The PDK used here is IHP SG13G2 with a modified .lib file: the timing, capacitance and power values were changed, while the .lef, .gds and wire RC files are unchanged. All results below are for the modified .lib, and differ from what the original PDK gives.

<file path="src/rtl/spi_master_ctrl_if.sv">
// Data/config side of the SPI master controller: one transmit word in,
// one received word out, plus the per-transfer clock configuration.
interface spi_master_ctrl_if #(
    parameter int DATA_W = 8,
    parameter int PSC_W  = 4
);
    logic              tx_valid;
    logic [DATA_W-1:0] tx_data;
    logic              tx_ready;
    logic              rx_valid;
    logic [DATA_W-1:0] rx_data;
    logic              busy;
    logic [PSC_W-1:0]  psc;
    logic              cpol;
    logic              cpha;

    modport master (
        output tx_valid, tx_data, psc, cpol, cpha,
        input  tx_ready, rx_valid, rx_data, busy
    );

    modport slave (
        input  tx_valid, tx_data, psc, cpol, cpha,
        output tx_ready, rx_valid, rx_data, busy
    );
endinterface

</file>
<file path="src/rtl/spi_master_ctrl.sv">
// Byte-oriented SPI master: accepts one word, shifts it out MSB first in any
// CPOL/CPHA mode at a prescaled SCK rate and returns the word clocked in on miso.
module spi_master_ctrl #(
    parameter int DATA_W = 8,
    parameter int PSC_W  = 4
) (
    input  logic                clk,
    input  logic                rst_n,
    spi_master_ctrl_if.slave    bus,
    output logic                cs_n,
    output logic                sck,
    output logic                mosi,
    input  logic                miso
);
    localparam int EDGES = 2 * DATA_W;
    localparam int EW    = $clog2(EDGES);
    localparam logic [EW-1:0] LAST_EDGE = EW'(EDGES - 1);

    typedef enum logic [1:0] {
        IDLE,
        XFER,
        HOLD
    } state_t;

    state_t            state_reg;
    logic [PSC_W-1:0]  cnt_reg;
    logic [PSC_W-1:0]  psc_reg;
    logic [EW-1:0]     edge_reg;
    logic [DATA_W-1:0] tx_sh_reg;
    logic [DATA_W-1:0] rx_sh_reg;
    logic [DATA_W-1:0] rx_data_reg;
    logic              cpol_reg;
    logic              cpha_reg;
    logic              cs_n_reg;
    logic              sck_reg;
    logic              mosi_reg;
    logic              rx_valid_reg;
    logic              busy_reg;
    logic              tx_ready_reg;

    logic tick;
    logic accept;
    logic sample_edge;
    logic shift_edge;

    assign tick   = (cnt_reg == psc_reg);
    assign accept = tx_ready_reg & bus.tx_valid;

    // Even edge index is the leading edge. With CPHA=1 the MSB is already on
    // mosi when cs_n falls, so the first leading edge must not shift.
    always_comb begin
        sample_edge = 1'b0;
        shift_edge  = 1'b0;
        if (cpha_reg) begin
            sample_edge = edge_reg[0];
            shift_edge  = ~edge_reg[0] && (edge_reg > EW'(1));
        end else begin
            sample_edge = ~edge_reg[0];
            shift_edge  = edge_reg[0];
        end
    end

    always_ff @(posedge clk) begin
        if (!rst_n) begin
            state_reg    <= IDLE;
            cnt_reg      <= '0;
            psc_reg      <= '0;
            edge_reg     <= '0;
            tx_sh_reg    <= '0;
            rx_sh_reg    <= '0;
            rx_data_reg  <= '0;
            cpol_reg     <= 1'b0;
            cpha_reg     <= 1'b0;
            cs_n_reg     <= 1'b1;
            sck_reg      <= 1'b0;
            mosi_reg     <= 1'b0;
            rx_valid_reg <= 1'b0;
            busy_reg     <= 1'b0;
            tx_ready_reg <= 1'b0;
        end else begin
            rx_valid_reg <= 1'b0;
            case (state_reg)
                IDLE: begin
                    sck_reg      <= bus.cpol;
                    cs_n_reg     <= 1'b1;
                    busy_reg     <= 1'b0;
                    tx_ready_reg <= 1'b1;
                    if (accept) begin
                        state_reg    <= XFER;
                        cs_n_reg     <= 1'b0;
                        busy_reg     <= 1'b1;
                        tx_ready_reg <= 1'b0;
                        tx_sh_reg    <= bus.tx_data;
                        mosi_reg     <= bus.tx_data[DATA_W-1];
                        rx_sh_reg    <= '0;
                        psc_reg      <= bus.psc;
                        cpol_reg     <= bus.cpol;
                        cpha_reg     <= bus.cpha;
                        cnt_reg      <= '0;
                        edge_reg     <= '0;
                    end
                end

                XFER: begin
                    cnt_reg <= tick ? '0 : cnt_reg + 1'b1;
                    if (tick) begin
                        sck_reg  <= ~sck_reg;
                        edge_reg <= edge_reg + 1'b1;
                        if (sample_edge) begin
                            rx_sh_reg <= {rx_sh_reg[DATA_W-2:0], miso};
                        end
                        if (shift_edge) begin
                            tx_sh_reg <= {tx_sh_reg[DATA_W-2:0], 1'b0};
                            mosi_reg  <= tx_sh_reg[DATA_W-2];
                        end
                        if (edge_reg == LAST_EDGE) begin
                            state_reg <= HOLD;
                            edge_reg  <= '0;
                        end
                    end
                end

                // One more half-period with sck parked at idle before cs_n rises.
                HOLD: begin
                    cnt_reg <= tick ? '0 : cnt_reg + 1'b1;
                    if (tick) begin
                        cs_n_reg     <= 1'b1;
                        busy_reg     <= 1'b0;
                        rx_data_reg  <= rx_sh_reg;
                        rx_valid_reg <= 1'b1;
                        state_reg    <= IDLE;
                    end
                end

                default: begin
                    state_reg <= IDLE;
                end
            endcase
        end
    end

    assign cs_n         = cs_n_reg;
    assign sck          = sck_reg;
    assign mosi         = mosi_reg;
    assign bus.tx_ready = tx_ready_reg;
    assign bus.rx_valid = rx_valid_reg;
    assign bus.rx_data  = rx_data_reg;
    assign bus.busy     = busy_reg;
endmodule

</file>
<file path="src/flat_wrapper.sv">
// flat-port wrapper written by rule: the top's interface ports become plain ports
module spi_master_ctrl_flat 
#(
    parameter int DATA_W = 8,
    parameter int PSC_W  = 4
)
  (clk, rst_n, cs_n, sck, mosi, miso, bus_tx_valid, bus_tx_data, bus_psc, bus_cpol, bus_cpha, bus_tx_ready, bus_rx_valid, bus_rx_data, bus_busy);
  spi_master_ctrl_if #(.DATA_W(DATA_W), .PSC_W(PSC_W)) bus_i ();
  input  logic clk;
  input  logic rst_n;
  output logic cs_n;
  output logic sck;
  output logic mosi;
  input  logic miso;
  input wire logic [$bits(bus_i.tx_valid)-1:0] bus_tx_valid;
  input wire logic [$bits(bus_i.tx_data)-1:0] bus_tx_data;
  input wire logic [$bits(bus_i.psc)-1:0] bus_psc;
  input wire logic [$bits(bus_i.cpol)-1:0] bus_cpol;
  input wire logic [$bits(bus_i.cpha)-1:0] bus_cpha;
  output wire logic [$bits(bus_i.tx_ready)-1:0] bus_tx_ready;
  output wire logic [$bits(bus_i.rx_valid)-1:0] bus_rx_valid;
  output wire logic [$bits(bus_i.rx_data)-1:0] bus_rx_data;
  output wire logic [$bits(bus_i.busy)-1:0] bus_busy;
  assign bus_i.tx_valid = bus_tx_valid;
  assign bus_i.tx_data = bus_tx_data;
  assign bus_i.psc = bus_psc;
  assign bus_i.cpol = bus_cpol;
  assign bus_i.cpha = bus_cpha;
  assign bus_tx_ready = bus_i.tx_ready;
  assign bus_rx_valid = bus_i.rx_valid;
  assign bus_rx_data = bus_i.rx_data;
  assign bus_busy = bus_i.busy;
  spi_master_ctrl #(.DATA_W(DATA_W), .PSC_W(PSC_W)) u_core (.clk(clk), .rst_n(rst_n), .bus(bus_i), .cs_n(cs_n), .sck(sck), .mosi(mosi), .miso(miso));
endmodule
</file>
<file path="config.mk">
export PLATFORM = ihp-sg13g2
export DESIGN_NAME = spi_master_ctrl_flat
export DESIGN_NICKNAME = d
export VERILOG_FILES = /design/src/rtl/spi_master_ctrl_if.sv /design/src/rtl/spi_master_ctrl.sv /design/src/flat_wrapper.sv
export SDC_FILE = /design/constraint.sdc
export NUM_CORES = 1
export LEC_CHECK = 0
export BUFFER_PORTS_ARGS = -buffer_cell sg13g2_buf_1
export CORE_UTILIZATION = 52
export CTS_CLUSTER_DIAMETER = 120
export CTS_CLUSTER_SIZE = 8
export DETAILED_ROUTE_END_ITERATION = 10
export HOLD_SLACK_MARGIN = 0.15
export LIB_FILES = /design/modified/sg13g2_stdcell_typ_1p20V_25C.lib
export PLACE_DENSITY = 0.8
export SLEW_MARGIN = 20
export SYNTH_ARGS = -nofsm -noshare
export SYNTH_HDL_FRONTEND = slang
export SYNTH_SLANG_ARGS = --single-unit
</file>
<file path="constraint.sdc">
create_clock -name clk -period 2 [get_ports clk]
set_input_delay 0.4 -clock clk [delete_from_list [all_inputs] [get_ports clk]]
set_output_delay 0.4 -clock clk [all_outputs]
set_load 0.01 [all_outputs]
</file>
<file path="ihp-sg13g2_excerpts/config.mk">
# From ihp-sg13g2/config.mk (excerpt)
# A value set with ?= is a default, which the design's own settings replace.
export DONT_USE_CELLS += \
sg13g2_lgcp_1 \
sg13g2_sighold \
sg13g2_slgcp_1 \
sg13g2_dfrbp_2
export IO_PLACER_V ?= Metal2
export IO_PLACER_H ?= Metal3
export MIN_ROUTING_LAYER    ?= Metal2
export MAX_ROUTING_LAYER    ?= Metal5
</file>
<file path="ihp-sg13g2_excerpts/tech.lef">
# From ihp-sg13g2/lef/sg13g2_tech.lef (excerpt)
LAYER Metal2
  TYPE ROUTING ;
  DIRECTION VERTICAL ;
  PITCH 0.48 ;
  WIDTH 0.20 ;
END Metal2
LAYER Metal3
  TYPE ROUTING ;
  DIRECTION HORIZONTAL ;
  PITCH 0.42 ;
  WIDTH 0.20 ;
END Metal3
LAYER Metal4
  TYPE ROUTING ;
  DIRECTION VERTICAL ;
  PITCH 0.48 ;
  WIDTH 0.20 ;
END Metal4
LAYER Metal5
  TYPE ROUTING ;
  DIRECTION HORIZONTAL ;
  PITCH 0.42 ;
  WIDTH 0.20 ;
END Metal5
# From ihp-sg13g2/lef/sg13g2_stdcell.lef (excerpt)
SITE CoreSite
  CLASS CORE ;
  SIZE 0.48 BY 3.78 ;
END CoreSite
</file>
<file path="ihp-sg13g2_excerpts/setRC.tcl">
# From ihp-sg13g2/setRC.tcl (excerpt)
# kohm/um and pF/um, for estimates until the routed wires are extracted.
set_layer_rc -layer Metal2 -resistance 2.53519E-03 -capacitance 1.69121E-04
set_layer_rc -layer Metal3 -resistance 1.54329E-03 -capacitance 1.82832E-04
set_layer_rc -layer Metal4 -resistance 6.31424E-04 -capacitance 1.66454E-04
set_layer_rc -layer Metal5 -resistance 6.84051E-04 -capacitance 8.57431E-05
set_wire_rc -signal -resistance 2.07259E-03 -capacitance 1.73072E-04
set_wire_rc -clock -resistance 2.48603E-03 -capacitance 1.44812E-04
</file>
<file path="ihp-sg13g2_excerpts/modified/cells.lib">
/* modified .lib: these are not the original PDK's values */
/* Excerpt of the modified library that the flow read. It holds, for a selection of cell families,
   the type with the most total area after synthesis of run 1. It also covers part of the worst
   setup path after synthesis of run 1. Delay tables are given for some arcs of that path, cut to
   the rows and columns near its slews and loads. Where several tables fit an arc's edges, the
   slowest sets its delay; tables that set no delay on this path are left out. Further tables are
   examples, with their first few index points only. Everything else is left out. */
/* /design/modified/sg13g2_stdcell_typ_1p20V_25C.lib (modified) */
library (sg13g2_stdcell_typ_1p20V_25C) {
  delay_model : table_lookup;
  capacitive_load_unit (1,pf);
  leakage_power_unit : "1pW";
  time_unit : "1ns";
  voltage_unit : "1V";
  nom_voltage : 1.2;
  power_lut_template (POWER_7x7ds1) {
    variable_1 : input_transition_time;
    variable_2 : total_output_net_capacitance;
  }
  lu_table_template (TIMING_DELAY_7x7ds1) {
    variable_1 : input_net_transition;
    variable_2 : total_output_net_capacitance;
  }
  power_lut_template (passive_POWER_7x1ds1) {
    variable_1 : input_transition_time;
  }
  cell (sg13g2_a21oi_1) {
    area : 9.072;
    cell_leakage_power : 45.7908;
    pin (Y) {
      direction : "output";
      function : "!((A1*A2)+B1)";
      max_capacitance : 0.3;
      internal_power () {
        related_pin : "B1";
        rise_power (POWER_7x7ds1) {
          index_1 ("0.0186, 0.0966");
          index_2 ("0.001, 0.0234");
          values ( \
            "0.00167563, 0.00200996", \
            "0.00163122, 0.00182401" \
          );
        }
      }
    }
    pin (A1) {
      direction : "input";
      capacitance : 0.002381;
    }
    pin (A2) {
      direction : "input";
      capacitance : 0.0024091;
    }
    pin (B1) {
      direction : "input";
      capacitance : 0.00227385;
    }
  }
  cell (sg13g2_a221oi_1) {
    area : 14.5152;
    pin (Y) {
      direction : "output";
      function : "!((A1*A2)+(B1*B2)+C1)";
      max_capacitance : 0.3;
      timing () {
        related_pin : "A2";
        timing_sense : negative_unate;
        timing_type : combinational;
        when : "(A1 * B1 * !B2 * !C1)";
        cell_rise (TIMING_DELAY_7x7ds1) {
          index_1 ("0.174, 0.3294, 0.6408");
          index_2 ("0.001, 0.0234, 0.039");
          values ( \
            "0.250786, 0.552369, 0.756099", \
            "0.296336, 0.614998, 0.821114", \
            "0.357312, 0.720206, 0.938101" \
          );
        }
      }
    }
    pin (A1) {
      direction : "input";
      capacitance : 0.00234357;
    }
    pin (A2) {
      direction : "input";
      capacitance : 0.00237195;
    }
    pin (B1) {
      direction : "input";
      capacitance : 0.00231038;
    }
    pin (B2) {
      direction : "input";
      capacitance : 0.00238627;
    }
    pin (C1) {
      direction : "input";
      capacitance : 0.00225616;
    }
  }
  cell (sg13g2_and2_1) {
    area : 9.072;
    cell_leakage_power : 97.7031;
    pin (X) {
      direction : "output";
      function : "(A*B)";
      max_capacitance : 0.3;
      timing () {
        related_pin : "A";
        timing_sense : positive_unate;
        timing_type : combinational;
        cell_rise (TIMING_DELAY_7x7ds1) {
          index_1 ("0.0186, 0.0966, 0.174");
          index_2 ("0.001, 0.0234, 0.039");
          values ( \
            "0.0590048, 0.120223, 0.159119", \
            "0.0876536, 0.149738, 0.188566", \
            "0.106454, 0.169274, 0.208303" \
          );
        }
      }
    }
    pin (A) {
      direction : "input";
      capacitance : 0.00259341;
    }
    pin (B) {
      direction : "input";
      capacitance : 0.00258684;
    }
  }
  cell (sg13g2_buf_1) {
    area : 7.2576;
    cell_leakage_power : 87.1504;
    pin (X) {
      direction : "output";
      function : "A";
      max_capacitance : 0.3;
    }
    pin (A) {
      direction : "input";
      capacitance : 0.00230866;
    }
  }
  cell (sg13g2_buf_2) {
    area : 9.072;
    pin (X) {
      direction : "output";
      function : "A";
      max_capacitance : 0.6;
      timing () {
        related_pin : "A";
        timing_sense : positive_unate;
        timing_type : combinational;
        cell_rise (TIMING_DELAY_7x7ds1) {
          index_1 ("0.3294, 0.6408");
          index_2 ("0.001, 0.0468");
          values ( \
            "0.22766, 0.342278", \
            "0.299396, 0.428746" \
          );
        }
      }
    }
    pin (A) {
      direction : "input";
      capacitance : 0.00267165;
    }
  }
  cell (sg13g2_dfrbpq_1) {
    area : 48.9888;
    cell_leakage_power : 250.153;
    pin (Q) {
      direction : "output";
      function : "IQ";
      max_capacitance : 0.3;
      timing () {
        related_pin : "CLK";
        timing_sense : non_unate;
        timing_type : rising_edge;
        cell_rise (TIMING_DELAY_7x7ds1) {
          index_1 ("0.0186, 0.0966");
          index_2 ("0.001, 0.0234, 0.039");
          values ( \
            "0.218837, 0.310178, 0.370821", \
            "0.271436, 0.363583, 0.424388" \
          );
        }
      }
    }
    pin (CLK) {
      direction : "input";
      capacitance : 0.00202187;
      internal_power () {
        rise_power (passive_POWER_7x1ds1) {
          index_1 ("0.0186, 0.0966, 0.174");
          values ( \
            "0.00972118, 0.00938124, 0.00940447" \
          );
        }
      }
    }
    pin (D) {
      direction : "input";
      capacitance : 0.00103632;
    }
    pin (RESET_B) {
      direction : "input";
      capacitance : 0.00371326;
    }
    ff (IQ,IQN) {
      clear : "RESET_B'";
      clocked_on : "CLK";
      next_state : "D";
    }
  }
  cell (sg13g2_inv_1) {
    area : 5.4432;
    cell_leakage_power : 40.9521;
    pin (Y) {
      direction : "output";
      function : "!(A)";
      max_capacitance : 0.3;
      timing () {
        related_pin : "A";
        timing_sense : negative_unate;
        timing_type : combinational;
        cell_rise (TIMING_DELAY_7x7ds1) {
          index_1 ("0.0186, 0.0966, 0.174");
          index_2 ("0.001, 0.0234, 0.039");
          values ( \
            "0.0217986, 0.0899907, 0.135825", \
            "0.0422234, 0.135022, 0.182683", \
            "0.0524269, 0.170692, 0.223911" \
          );
        }
      }
    }
    pin (A) {
      direction : "input";
      capacitance : 0.00200722;
    }
  }
  cell (sg13g2_mux2_1) {
    area : 18.144;
    cell_leakage_power : 100.999;
    pin (X) {
      direction : "output";
      function : "(!S*A0)+(S*A1)";
      max_capacitance : 0.3;
      timing () {
        related_pin : "A0";
        timing_sense : positive_unate;
        timing_type : combinational;
        cell_rise (TIMING_DELAY_7x7ds1) {
          index_1 ("0.0186, 0.0966");
          index_2 ("0.001, 0.0234, 0.039");
          values ( \
            "0.125975, 0.238582, 0.309363", \
            "0.182603, 0.295741, 0.366676" \
          );
        }
      }
      internal_power () {
        related_pin : "S";
        rise_power (POWER_7x7ds1) {
          index_1 ("0.0186, 0.0966, 0.174");
          index_2 ("0.001, 0.0234");
          values ( \
            "0.008986, 0.0093628", \
            "0.00889558, 0.00925326", \
            "0.00886469, 0.00915228" \
          );
        }
      }
    }
    pin (A0) {
      direction : "input";
      capacitance : 0.00216883;
    }
    pin (A1) {
      direction : "input";
      capacitance : 0.00225;
    }
    pin (S) {
      direction : "input";
      capacitance : 0.00393924;
    }
  }
  cell (sg13g2_nand2_1) {
    area : 7.2576;
    cell_leakage_power : 66.6214;
    pin (Y) {
      direction : "output";
      function : "!(A*B)";
      max_capacitance : 0.3;
    }
    pin (A) {
      direction : "input";
      capacitance : 0.00288593;
    }
    pin (B) {
      direction : "input";
      capacitance : 0.00297812;
    }
  }
  cell (sg13g2_nand4_1) {
    area : 10.8864;
    pin (Y) {
      direction : "output";
      function : "!(A*B*C*D)";
      max_capacitance : 0.3;
      timing () {
        related_pin : "D";
        timing_sense : negative_unate;
        timing_type : combinational;
        cell_fall (TIMING_DELAY_7x7ds1) {
          index_1 ("0.0966, 0.174, 0.3294");
          index_2 ("0.001, 0.0234, 0.039");
          values ( \
            "0.157751, 0.420478, 0.598698", \
            "0.183425, 0.454482, 0.633482", \
            "0.22111, 0.513322, 0.696822" \
          );
        }
      }
    }
    pin (A) {
      direction : "input";
      capacitance : 0.00287103;
    }
    pin (B) {
      direction : "input";
      capacitance : 0.00301034;
    }
    pin (C) {
      direction : "input";
      capacitance : 0.00302907;
    }
    pin (D) {
      direction : "input";
      capacitance : 0.00299934;
    }
  }
  cell (sg13g2_nor2_1) {
    area : 7.2576;
    cell_leakage_power : 53.071;
    pin (Y) {
      direction : "output";
      function : "!(A+B)";
      max_capacitance : 0.3;
    }
    pin (A) {
      direction : "input";
      capacitance : 0.00255417;
    }
    pin (B) {
      direction : "input";
      capacitance : 0.00245201;
    }
  }
  cell (sg13g2_nor3_2) {
    area : 16.3296;
    pin (Y) {
      direction : "output";
      function : "!(A+B+C)";
      max_capacitance : 0.6;
      timing () {
        related_pin : "C";
        timing_sense : negative_unate;
        timing_type : combinational;
        cell_fall (TIMING_DELAY_7x7ds1) {
          index_1 ("0.0186, 0.0966, 0.174");
          index_2 ("0.001, 0.0468");
          values ( \
            "0.0365994, 0.125315", \
            "0.0724621, 0.20284", \
            "0.0908323, 0.260849" \
          );
        }
      }
    }
    pin (A) {
      direction : "input";
      capacitance : 0.00483814;
    }
    pin (B) {
      direction : "input";
      capacitance : 0.00483151;
    }
    pin (C) {
      direction : "input";
      capacitance : 0.00468035;
    }
  }
  cell (sg13g2_o21ai_1) {
    area : 9.072;
    cell_leakage_power : 101.312;
    pin (Y) {
      direction : "output";
      function : "!((A1+A2)*B1)";
      max_capacitance : 0.3;
      timing () {
        related_pin : "A1";
        timing_sense : negative_unate;
        timing_type : combinational;
        cell_rise (TIMING_DELAY_7x7ds1) {
          index_1 ("0.0186, 0.0966, 0.174");
          index_2 ("0.001, 0.0234, 0.039");
          values ( \
            "0.104273, 0.348858, 0.516335", \
            "0.148743, 0.39941, 0.567328", \
            "0.177659, 0.442673, 0.611206" \
          );
        }
      }
    }
    pin (A1) {
      direction : "input";
      capacitance : 0.00236009;
    }
    pin (A2) {
      direction : "input";
      capacitance : 0.00233842;
    }
    pin (B1) {
      direction : "input";
      capacitance : 0.00224674;
    }
  }
  cell (sg13g2_or2_1) {
    area : 9.072;
    cell_leakage_power : 51.7028;
    pin (X) {
      direction : "output";
      function : "(A+B)";
      max_capacitance : 0.3;
      timing () {
        related_pin : "A";
        timing_sense : positive_unate;
        timing_type : combinational;
        cell_rise (TIMING_DELAY_7x7ds1) {
          index_1 ("0.0186, 0.0966");
          index_2 ("0.001, 0.0234");
          values ( \
            "0.0614397, 0.133352", \
            "0.101948, 0.174431" \
          );
        }
      }
    }
    pin (A) {
      direction : "input";
      capacitance : 0.00175281;
    }
    pin (B) {
      direction : "input";
      capacitance : 0.00163096;
    }
  }
  cell (sg13g2_tiehi) {
    area : 7.2576;
    cell_leakage_power : 22.6458;
    pin (L_HI) {
      direction : "output";
      function : "1";
    }
  }
  cell (sg13g2_xnor2_1) {
    area : 14.5152;
    cell_leakage_power : 97.3835;
    pin (Y) {
      direction : "output";
      function : "!(A^B)";
      max_capacitance : 0.3;
      timing () {
        related_pin : "A";
        timing_sense : positive_unate;
        timing_type : combinational;
        when : "B";
        cell_rise (TIMING_DELAY_7x7ds1) {
          index_1 ("0.0966, 0.174");
          index_2 ("0.001, 0.0234");
          values ( \
            "0.134044, 0.223006", \
            "0.161385, 0.251781" \
          );
        }
      }
    }
    pin (A) {
      direction : "input";
      capacitance : 0.0037666;
    }
    pin (B) {
      direction : "input";
      capacitance : 0.00340917;
    }
  }
}
</file>
The following results are with the modified .lib, not the original.
* Word-level counts from Yosys, hierarchy flattened *
Cells that the tools add are included.
W data, S select, Z words.

operators by class
  add/subtract/negate cells = 2
  order comparisons = 1
  equality and inequality tests = 10
  multiplexer cells = 34
  bitwise logic cells = 3
  reduce and logical (&&, ||, !) cells = 16

operators by type and width
  kind                   count
  $mux W8                3
  $mux W7                3
  $mux W4                4
  $pmux W4 S2            2
  $pmux W8 S2            1
  $pmux W7 S2            1
  $ne A2 B1 Y1 const B   6
  $reduce_and A2 Y1      6
  $reduce_and A4 Y1      3
  $mux W1                11
  $add A4 B1 Y4 const B  2
  $mux W2                4
  $pmux W1 S2            4
  $pmux W2 S3            1
  $reduce_bool A2 Y1     3
  $eq A4 B4 Y1           1
  $eq A4 B4 Y1 const B   1
  $gt A4 B1 Y1 const B   1
  $reduce_and A3 Y1      1
  $eq A2 B1 Y1 const B   1
  $eq A2 B2 Y1 const B   1
  $logic_not A2 Y1       1
  $not A1 Y1             2
  $reduce_or A2 Y1       1
  other kinds (2)        2

word-level totals
  register bits = 44
  input bits = 18
  output and inout port bits = 14
  word-level logic and storage cells = 80

* Logic depth before layout (Yosys ltp) *
Gate-level depths: netlist of run 1.

  word-level depth = 6
  depth in mapped cells = 7
  depth with buffers taken out = 5

* Least setup slack after synthesis of run 1 *
Ideal clock, no wire load.

  path kind = register to register
  start point = register u_core.cnt_reg[0]
  end point = register u_core.tx_sh_reg[6]
  library setup time = 0.199 ns
  data arrival time = 1.803 ns
  data required time = 1.801 ns
  path slack = -0.002 ns
  stages on the path, launching flop included = 7
  path buffers = 1
  period minus slack after synthesis = 2.002 ns
  path through = dfrbpq_1 > xnor2_1 > nand4_1 > a221oi_1 > buf_2 > nor2b_2 > nor3_2

between the ends
  longest elaborated chain between the ends = 3

ends and longest elaborated chain
  item                         RTL line                source
  start: declaration           spi_master_ctrl.sv:26   logic [PSC_W-1:0] cnt_reg;
  start signal: assignment     spi_master_ctrl.sv:105  cnt_reg <= tick ? '0 : cnt_reg + 1'b1;
  start signal: assignment     spi_master_ctrl.sv:125  cnt_reg <= tick ? '0 : cnt_reg + 1'b1;
  $eq A4 B4 Y1                 spi_master_ctrl.sv:46   assign tick = (cnt_reg == psc_reg);
  $ne A2 B1 Y1 (no line)       --
  $reduce_and A4 Y1 (no line)  --
  end signal: assignment       spi_master_ctrl.sv:93   tx_sh_reg <= bus.tx_data;
  end signal: assignment       spi_master_ctrl.sv:113  tx_sh_reg <= {tx_sh_reg[DATA_W-2:0], 1'b0};
  end: declaration             spi_master_ctrl.sv:29   logic [DATA_W-1:0] tx_sh_reg;

No other way between the ends.
A chain may end at the register's enable or synchronous reset.

* Worst setup path after layout of run 1 *
  start point = register u_core.psc_reg[0]
  end point = register u_core.tx_sh_reg[3]

between the ends
  longest elaborated chain between the ends = 3

ends and longest elaborated chain
  item                         RTL line               source
  start: declaration           spi_master_ctrl.sv:27  logic [PSC_W-1:0] psc_reg;
  start signal: assignment     spi_master_ctrl.sv:96  psc_reg <= bus.psc;
  $eq A4 B4 Y1                 spi_master_ctrl.sv:46
  $ne A2 B1 Y1 (no line)       --
  $reduce_and A4 Y1 (no line)  --

No other way between the ends.

* Use of the excerpt's cells after synthesis of run 1 *
instances and area
  cell type                      count  area (sq um)
  dfrbpq_1                       44     2155.5
  mux2_1                         15     272.2
  a21oi_1                        25     226.8
  o21ai_1                        22     199.6
  and2_1                         20     181.4
  nor2_1                         18     130.6
  nand2_1                        17     123.4
  nor3_2                         6      98.0
  buf_1                          13     94.3
  xnor2_1                        5      72.6
  nand4_1                        3      32.7
  a221oi_1                       2      29.0
  or2_1                          2      18.1
  inv_1                          3      16.3
  buf_2                          1      9.1
  tiehi                          1      7.3
  types not in the excerpt (11)  39     397.3
  all cells                      236    4064.2

* Cell delays on the worst setup path before layout of run 1 *
Ideal clock, no wire load.

start of the path
  path kind = register to register
  launch clock arrival = 0.0000 ns

arcs
  cell type  timing arc  transitions   input slew (ns)  load capacitance (pF)  cell delay (ns)  output arrival (ns)
  dfrbpq_1   CLK to Q    rise to rise  0.0000           0.0220                 0.2918           0.2918
  xnor2_1    A to Y      rise to rise  0.1369           0.0057                 0.1672           0.4589
  nand4_1    D to Y      rise to fall  0.1130           0.0148                 0.3267           0.7856
  a221oi_1   A2 to Y     fall to rise  0.2907           0.0124                 0.4444           1.2300
  buf_2      A to X      rise to rise  0.3457           0.0245                 0.2907           1.5207
  nor2b_2    B_N to Y    rise to rise  0.1049           0.0048                 0.2181           1.7388
  nor3_2     C to Y      rise to fall  0.0779           0.0010                 0.0640           1.8028

at the end point
  data arrival time = 1.8028 ns
  data required time = 1.8013 ns
  path slack = -0.0015 ns

The following results are with the modified .lib, not the original.
==> results of run 1 <==
==> cells by family after synthesis <==
group	count (synthesis)	share of synthesized area
other	1	0.00179
multiplexers	15	0.0670
flip-flops	44	0.530
AND/OR/NAND/NOR	101	0.228
XOR/XNOR	8	0.0286
AO/OA/AOI/OAI	50	0.115
buffers and inverters	17	0.0295
==> routing by layer <==
metal	part of all wire	wire length [µm]	vias up
Metal1	-	-	1016
Metal2	0.58	3880	781
Metal3	0.39	2620	40
Metal4	0.029	194	2
Metal5	0.0010	7	-
==> synthesized netlist by cell type (all sizes together), types with 2 or more instances <==
| master | instances |
|---|---|
| and2 | 20 |
| nand3 | 11 |
| inv | 3 |
| nand4 | 3 |
| mux2 | 15 |
| nor2b | 9 |
| nand2b | 5 |
| a21oi | 25 |
| o21ai | 22 |
| and4 | 2 |
| nand2 | 17 |
| nor3 | 11 |
| or2 | 2 |
| nor2 | 18 |
| xor2 | 3 |
| dfrbpq | 44 |
| a221oi | 2 |
| xnor2 | 5 |
| buf | 14 |
==> what timing repair did <==
action | in CTS | in global routing
setup endpoints to repair | 0 | 5
setup buffers | 0 | 6
gates resized for setup | 0 | 9
==> path summary, 6_finish.rpt <==
| check | from | endpoint | cells after the start |
|---|---|---|---|
| worst min-delay path | bus_tx_data[0] | u_core.tx_sh_reg[0]$_SDFFE_PN0P_ | 3 |
| worst min register to register | u_core.bus.busy$_SDFFE_PN0P_ | u_core.bus.busy$_SDFFE_PN0P_ | 2 |
| worst max register to register | u_core.psc_reg[0]$_SDFFE_PN0P_ | u_core.tx_sh_reg[3]$_SDFFE_PN0P_ | 7 |
| worst max-delay path | u_core.psc_reg[0]$_SDFFE_PN0P_ | u_core.tx_sh_reg[3]$_SDFFE_PN0P_ | 7 |
==> cell type report <==
cell class / count / area, µm² / area share
sequential: 44 / 2160 / 0.436
multi-input combinational: 174 / 1800 / 0.363
timing repair buffer: 66 / 510 / 0.103
tie: 44 / 319 / 0.0644
clock buffer: 9 / 131 / 0.0264
clock inverter: 4 / 21.8 / 0.00439
inverter: 3 / 16.3 / 0.00329
==> worst register-to-register path, stage delays in order (launching register included) <==
cell and delay, ns:
dfrbpq_1 0.28, xnor2_1 0.17, nand4_1 0.26, a221oi_1 0.32
buf_2 0.24, buf_2 0.16, nor2b_2 0.19, nor3_2 0.07
==> power groups by stage <==
| stage | Clock, W | Combinational (W) | Sequential [W] |
|---|---|---|---|
| 6_report | 0.000321 | 0.000199 | 0.00110 |
| 5_1_grt | 0.000370 | 0.000226 | 0.00110 |
| 4_1_cts | 0.000338 | 0.000182 | 0.00110 |
| 3_5_place_dp | 0 | 0.000181 | 0.00112 |
| 3_3_place_gp | 0 | 0.000176 | 0.00112 |
| 2_1_floorplan | 0 | 0.000120 | 0.00112 |
==> metrics by stage <==
stage	hold slack [ns]	std cells	TNS, ns	util	setup WS (ns)
2_1_floorplan	0.409	279	0	-	0.0245
3_3_place_gp	0.424	325	0	0.618	0.130
3_5_place_dp	0.438	325	0	0.618	0.103
4_1_cts	0.287	338	0	0.638	0.0794
5_1_grt	0.270	344	-0.312	0.649	-0.0759
6_report	0.302	344	0	0.649	0.123
==> results.py, run 1 <==
metrics = {
    "status": {
        "status": "completed",
    },
    "global_routing": {
        "grt_pass1_vias": 1835,
        "grt_max_degree": 9,
        "antenna_found_initial": 0,
        "grt_pass1_wl_um": 11000,
        "grtUsagemetal2": 0.182,
        "gr-usage-all-layers": 0.0629,
        "grt_use_metal4": 0,
        "overflow": 0,
        "metal3_usage": 0.0833,
        "grt.busiest_layer": "Metal2",
    },
    "timing": {
        "fmax_mhz": 533,
        "final_max_slew_viol_count": 0,
        "slew_headroom": 0.880,
        "drv_fanout": 0,
        "clock_skew_ns": 0.00761,
        "post-route-period-util": 0.938,
        "rsz0062_at_grt": "true",
        "fin_crit_ns": 1.88,
        "hold_viol_final": 0,
        "setup_viol": 0,
        "tightest_slew_ns": 0.301,
    },
    "floorplan": {
        "row_count": 23,
        "ios": 32,
        "die_x_um": 123,
        "core_um2": 7640,
        "taps": 0,
        "start_util": 0.532,
        "die_area_um2": 15200,
        "fp.dieH_um": 123,
    },
    "power_and_ir_drop": {
        "power_switching_w": 0.000302,
        "power_density_nw_per_um2": 327,
        "p_sw_frac": 0.186,
        "power_frac_seq": 0.679,
        "clkPwrFrac": 0.198,
        "finalPower_w": 0.00162,
        "p_int_w": 0.00132,
        "ir_worst_vdd_mv": 2.70,
        "power.leakage_nw": 84.9,
        "comb_power_share": 0.123,
    },
    "route": {
        "wl_um": 6700,
        "ant_nets": 0,
        "dr_total_vias": 1839,
        "drc": 0,
        "wl_per_cell_um": 19.5,
        "viasPerCell": 5.35,
        "drt_iter0_markers": 113,
        "drt-pass1-iter-count": 4,
    },
    "critical_path": {
        "path_cells": "xnor2_1, nand4_1, a221oi_1, buf_2, buf_2, nor2b_2, nor3_2",
        "slowest_stage": "a221oi_1",
        "setup.worst_path.end_class": "flop",
        "cp.required_ns": 2.18,
        "start_kind": "flop",
        "crit_top_cell": "buf_2",
        "critical_path_class": "flop to flop",
        "arrival_ns": 2.06,
        "slowest_delay_ns": 0.32,
        "reg2reg_slack_ns": 0.12,
        "critical_path.top_delay_family": "simple AND/OR/NAND/NOR gates",
        "crit_buf_inv": 2,
        "path_max_fanout": 5,
    },
    "placement": {
        "gp_congestion": 0.458,
        "portBuffers": 31,
        "dpl.hpwl_um": 5110,
        "dpl_cell_area_um2": 4720,
    },
    "cts": {
        "cts_hold_buf": 0,
        "clk_pin_slew_ns": 0.06,
        "htreeDepth": 3,
        "insertion_delay_ns": 0.36,
        "clockRootBuffer": "buf_4",
        "clockBufferDepth": 2,
        "cts_buffers": 9,
        "clock_sinks": 44,
        "cts_tree": "built",
    },
    "final_layout": {
        "diodes": 0,
        "layout_commonest_cell": "buf_1",
        "fillers": 394,
        "layout-drive-gt1-share": 0.0843,
        "layout_common_cells": "buf_1 (60), tiehi (44), dfrbpq_1 (42), a21oi_1 (25), o21ai_1 (22)",
        "synthToLayoutAreaGrowth_pct": 22.0,
        "fin_area_um2": 4960,
        "fin_nets": 360,
    },
    "logic_synthesis": {
        "syn_area_per_cell_um2": 17.2,
        "synth-main-ff-cell": "dfrbpq_1",
        "ys_seq_area_frac": 0.530,
        "synth_cell_types": 27,
        "synth_top_cell_by_area": "dfrbpq_1",
        "yosys-top-cells-area": "dfrbpq_1 (53%), mux2_1 (6.7%), a21oi_1 (5.6%)",
        "synth-seq-cells": 44,
        "synth.top_cell.area_share": 0.530,
        "synth.cell_area_um2": 4060,
        "ys_warn_count": 1,
        "syn-instance-count": 236,
    },
    "flow_run": {
        "cap_violations": 0,
    },
    "hold_path": {
        "hp-class": "primary input to flop",
    },
}
Note: power is estimated with default switching activity, not from simulation.
==> run 2: changes to the inputs <==
--- a/config.mk
+++ b/config.mk
@@ -6,13 +6,14 @@
 export NUM_CORES = 1
 export LEC_CHECK = 0
 export BUFFER_PORTS_ARGS = -buffer_cell sg13g2_buf_1
-export CORE_UTILIZATION = 52
+export CORE_UTILIZATION = 53
+export CTS_BUF_LIST = sg13g2_buf_8
 export CTS_CLUSTER_DIAMETER = 120
 export CTS_CLUSTER_SIZE = 8
 export DETAILED_ROUTE_END_ITERATION = 10
 export HOLD_SLACK_MARGIN = 0.15
 export LIB_FILES = /design/modified/sg13g2_stdcell_typ_1p20V_25C.lib
-export PLACE_DENSITY = 0.8
+export PLACE_DENSITY = 0.81
 export SLEW_MARGIN = 20
 export SYNTH_ARGS = -nofsm -noshare
 export SYNTH_HDL_FRONTEND = slang
The following results are with the modified .lib, not the original.
==> results.py, run 2 (synthesis results as in run 1) <==
metrics = {
    "status": {
        "status": "completed",
    },
    "floorplan": {
        "die_area_um2": 15000,
        "die_x_um": 123,
        "ios": 32,
        "row_count": 22,
        "start_util": 0.563,
        "core_um2": 7220,
        "fp.dieH_um": 123,
        "taps": 0,
    },
    "critical_path": {
        "arrival_ns": 1.95,
        "path_cells": "xnor2_1, nand4_1, a221oi_1, buf_2, buf_1, nor2b_2, nor3_2",
        "setup.worst_path.end_class": "flop",
        "start_kind": "flop",
        "slowest_delay_ns": 0.32,
        "r2r_cells": 7,
        "critical_path_class": "flop to flop",
        "slowest_stage": "a221oi_1",
        "path_max_fanout": 6,
        "cp.required_ns": 2.10,
    },
    "cts": {
        "clockRootBuffer": "buf_8",
        "clockBufferDepth": 2,
        "clock_sinks": 44,
        "cts_buffers": 9,
        "clk_pin_slew_ns": 0.04,
        "cts_tree": "built",
        "htreeDepth": 3,
        "insertion_delay_ns": 0.28,
        "cts_hold_buf": 0,
    },
    "placement": {
        "post-place-cells": 327,
        "dpl.hpwl_um": 5260,
        "gp_congestion": 0.462,
        "portBuffers": 31,
        "dpl_cell_area_um2": 4730,
    },
    "route": {
        "viasPerCell": 5.34,
        "drt_iter0_markers": 122,
        "wl_um": 6880,
        "drt-pass1-iter-count": 4,
        "drc": 0,
        "ant_nets": 0,
        "wl_per_cell_um": 20.0,
        "dr_total_vias": 1838,
    },
    "hold_path": {
        "whs_path_depth": 3,
        "hp-class": "primary input to flop",
    },
    "final_layout": {
        "fin_util": 0.696,
        "layout_commonest_cell": "buf_1",
        "synthToLayoutAreaGrowth_pct": 23.7,
        "diodes": 0,
        "fin_nets": 360,
        "fin_area_um2": 5030,
        "layout_common_cells": "buf_1 (61), tiehi (44), dfrbpq_1 (41), a21oi_1 (25), o21ai_1 (22)",
        "layout-drive-gt1-share": 0.0785,
        "fin_cells": 344,
    },
    "power_and_ir_drop": {
        "power_switching_w": 0.000333,
        "power_frac_seq": 0.612,
        "p_sw_frac": 0.184,
        "power_density_nw_per_um2": 360,
        "clkPwrFrac": 0.279,
        "power.leakage_nw": 75.8,
        "p_int_w": 0.00148,
        "ir_worst_vdd_mv": 2.46,
        "comb_power_share": 0.109,
    },
    "global_routing": {
        "overflow": 0,
        "antenna_found_initial": 0,
        "grt_pass1_wl_um": 11300,
        "grt_pass1_vias": 1889,
        "gr-usage-all-layers": 0.0659,
        "grt_max_degree": 9,
    },
    "timing": {
        "fin_crit_ns": 1.85,
        "setup_viol": 0,
        "fmax_mhz": 540,
        "hold_viol_final": 0,
        "rsz0062_at_grt": "true",
        "slew_headroom": 0.885,
        "tightest_slew_ns": 0.289,
        "final_max_slew_viol_count": 0,
        "drv_fanout": 0,
        "clock_skew_ns": 0.00381,
        "post-route-period-util": 0.926,
    },
    "flow_run": {
        "cap_violations": 0,
    },
}
[run 2: cell types whose count changed in the layout (fill, tap and decap cells not counted)]
cell and delta:
nor2_2 -1, buf_1 +1, dfrbpq_2 +1, dfrbpq_1 -1
nor2b_2 -1, buf_8 +9, buf_4 -10, nor2_1 +1
nor2b_1 +1
[run 2: final timing paths]
path / from / endpoint / slack, ns
max: u_core.psc_reg[0]$_SDFFE_PN0P_ / u_core.tx_sh_reg[2]$_SDFFE_PN0P_ / 0.15
min: bus_psc[0] / u_core.psc_reg[0]$_SDFFE_PN0P_ / 0.38
max reg2reg: u_core.psc_reg[0]$_SDFFE_PN0P_ / u_core.tx_sh_reg[2]$_SDFFE_PN0P_ / 0.15
min reg2reg: u_core.psc_reg[2]$_SDFFE_PN0P_ / u_core.psc_reg[2]$_SDFFE_PN0P_ / 0.46
[run 2: layout make-up]
class / count / area [µm²]
fill: 356 / 2200
sequential: 44 / 2160
multi-input combinational: 174 / 1790
timing repair buffer: 66 / 503
tie: 44 / 319
clock buffer: 9 / 212
clock inverter: 4 / 21.8
inverter: 3 / 16.3
[run 2: power groups by stage]
| stage | Sequential [W] | Clock [W] | Combinational (W) |
|---|---|---|---|
| after floorplan | 0.00112 | 0 | 0.000120 |
| after global placement | 0.00112 | 0 | 0.000177 |
| after detailed placement | 0.00112 | 0 | 0.000182 |
| after CTS | 0.00111 | 0.000517 | 0.000183 |
| after global routing | 0.00111 | 0.000555 | 0.000223 |
| final | 0.00111 | 0.000505 | 0.000197 |
[run 2: per-stage QoR]
stage / setup TNS [ns] / setup slack (ns) / power (W) / hold slack (ns)
finish: 0 / 0.147 / 0.00181 / 0.378
global route: -0.130 / -0.0399 / 0.00189 / 0.367
CTS: 0 / 0.0600 / 0.00181 / 0.369
detailed placement: 0 / 0.0858 / 0.00130 / 0.429
global placement: 0 / 0.0770 / 0.00130 / 0.423
floorplan: 0 / 0.0245 / 0.00124 / 0.409
[run 2: timing repair]
action	4_1_cts	5_1_grt
gates resized for setup	0	8
setup buffers	0	4
endpoints found under the setup margin	0	5
[run 2: per-layer routing]
layer	part of all wire	vias up	global-route usage	routed length, µm
Metal5	0	-	0	0
Metal4	0.025	0	0	169
Metal3	0.40	36	0.0934	2760
Metal2	0.57	783	0.182	3950
Metal1	-	1019	-	-
[run 2: critical path: cells and delay by family (launching register included)]
family / cells / cell delay, ns
and+or+nand+nor: 3 / 0.52
buffers and inverters: 2 / 0.42
DFF: 1 / 0.26
AOI/OAI and AO/OA: 1 / 0.32
xor gates and xnor gates: 1 / 0.16
==> run 3: changes to the inputs <==
--- a/config.mk
+++ b/config.mk
@@ -5,6 +5,7 @@
 export SDC_FILE = /design/constraint.sdc
 export NUM_CORES = 1
 export LEC_CHECK = 0
+export ABC_CLOCK_PERIOD_IN_PS = 2000
 export BUFFER_PORTS_ARGS = -buffer_cell sg13g2_buf_1
 export CORE_UTILIZATION = 53
 export CTS_BUF_LIST = sg13g2_buf_8
==> constraint.sdc (replaced) <==
create_clock -name clk -period 2 [get_ports clk]
set_input_delay 0.3 -clock clk [delete_from_list [all_inputs] [get_ports clk]]
set_output_delay 0.3 -clock clk [all_outputs]
set_load 0.01 [all_outputs]
The following results are with the modified .lib, not the original.
==> results.py, run 3 (synthesis results as in run 1) <==
metrics = {
    "floorplan": {
        "fp.dieH_um": 123,
        "ios": 32,
        "die_area_um2": 15000,
        "row_count": 22,
        "start_util": 0.563,
        "core_um2": 7220,
        "die_x_um": 123,
        "taps": 0,
    },
    "final_layout": {
        "layout_commonest_cell": "buf_1",
        "diodes": 0,
        "fin_nets": 357,
        "multi_input_area_um2": 1800,
        "synthToLayoutAreaGrowth_pct": 24.0,
        "fin_area_um2": 5040,
        "layout-drive-gt1-share": 0.0909,
        "regArea_um2": 2160,
        "layout_common_cells": "buf_1 (55), tiehi (44), dfrbpq_1 (41), a21oi_1 (25), o21ai_1 (22)",
        "fillers": 356,
    },
    "critical_path": {
        "start_kind": "flop",
        "slowest_delay_ns": 0.31,
        "path_cells": "xnor2_1, nand4_1, a221oi_1, buf_2, buf_8, nor2b_2, nor3_2",
        "critical_path_class": "flop to flop",
        "cp.required_ns": 2.09,
        "slowest_stage": "a221oi_1",
        "arrival_ns": 1.96,
        "path_max_fanout": 8,
        "setup.worst_path.end_class": "flop",
    },
    "timing": {
        "post-route-period-util": 0.938,
        "fin_crit_ns": 1.88,
        "setup_ws_ns": 0.124,
        "tightest_slew_ns": 0.296,
        "clock_skew_ns": 0.00387,
        "slew_headroom": 0.882,
        "hold_viol_final": 0,
        "final_max_slew_viol_count": 0,
        "tns_ns": 0,
        "setup_viol": 0,
        "fmax_mhz": 533,
        "drv_fanout": 0,
        "hold_slack_ns": 0.281,
    },
    "cts": {
        "cts_hold_buf": 0,
        "cts_buffers": 9,
        "insertion_delay_ns": 0.27,
        "cts_tree": "built",
        "clock_sinks": 44,
        "clockBufferDepth": 2,
        "htreeDepth": 3,
        "clockRootBuffer": "buf_8",
        "clk_pin_slew_ns": 0.04,
    },
    "route": {
        "wl_per_cell_um": 19.9,
        "drc": 0,
        "ant_nets": 0,
        "drt-pass1-iter-count": 4,
        "dr_total_vias": 1851,
        "drt_iter0_markers": 72,
        "wl_um": 6800,
        "viasPerCell": 5.43,
    },
    "global_routing": {
        "overflow": 0,
        "grt_pass1_vias": 1836,
        "grt_max_degree": 9,
        "antenna_found_initial": 0,
        "grt_pass1_wl_um": 11300,
        "gr-usage-all-layers": 0.0658,
    },
    "power_and_ir_drop": {
        "power_density_nw_per_um2": 358,
        "ir_worst_vdd_mv": 3.54,
        "power.leakage_nw": 75.2,
        "finalPower_w": 0.00180,
    },
    "placement": {
        "post-place-ws_ns": 0.0564,
        "gp_congestion": 0.468,
        "portBuffers": 31,
        "dpl_cell_area_um2": 4740,
        "dpl.hpwl_um": 5220,
    },
    "hold_path": {
        "hp-class": "primary input to flop",
    },
    "status": {
        "status": "completed",
    },
    "flow_run": {
        "cap_violations": 0,
    },
}
run 3: changes by cell type in the layout (fill, tap and decap cells not counted):
cell and delta:
buf_1 -6, nor2_1 -1, buf_4 +2, buf_8 +1, nor2_2 +1
run 3: power breakdown:
group / switching (W) / internal (W) / total (W)
Sequential: 0.0000161 / 0.00109 / 0.00111
Combinational: 0.000121 / 0.0000770 / 0.000198
Clock: 0.000189 / 0.000308 / 0.000498
run 3: through the flow:
stage	std cells	utilization
global route	341	0.697
detailed placement	324	0.656
floorplan	279	-
CTS	337	0.689
finish	341	0.697
global placement	324	0.656
run 3: worst paths after layout:
path,startpoint,to,slack (ns),cells past startpoint
max,u_core.psc_reg[3]$_SDFFE_PN0P_,u_core.mosi$_SDFFE_PN0P_,0.12,7
min,bus_tx_data[0],u_core.tx_sh_reg[0]$_SDFFE_PN0P_,0.28,3
max reg2reg,u_core.psc_reg[3]$_SDFFE_PN0P_,u_core.mosi$_SDFFE_PN0P_,0.12,7
min reg2reg,u_core.psc_reg[0]$_SDFFE_PN0P_,u_core.psc_reg[0]$_SDFFE_PN0P_,0.45,2
run 3: critical path, delay by kind of cell (launching register included):
kind	cells	cell delay [ns]
DFF	1	0.27
AOI/OAI and AO/OA	1	0.31
buffers and inverters	2	0.41
and+or+nand+nor	3	0.52
xor gates and xnor gates	1	0.17
run 3: cell type report:
class                           instances  area share
Sequential cell                        44       0.429
Multi-Input combinational cell        174       0.356
Timing Repair Buffer                   63       0.102
Tie cell                               44      0.0634
Clock buffer                            9      0.0421
Clock inverter                          4     0.00432
Inverter                                3     0.00324
run 3: timing repair:
item                       in CTS  in global routing
setup buffers                   0                  5
gates resized for setup         0                  9
setup endpoints to repair       0                  6
run 3: per-layer routing:
metal | wire length (µm) | GRT usage | vias up
Metal1 | - | - | 1012
Metal2 | 4000 | 0.189 | 810
Metal3 | 2650 | 0.0871 | 29
Metal4 | 158 | 0 | 0
Metal5 | 0 | 0 | -
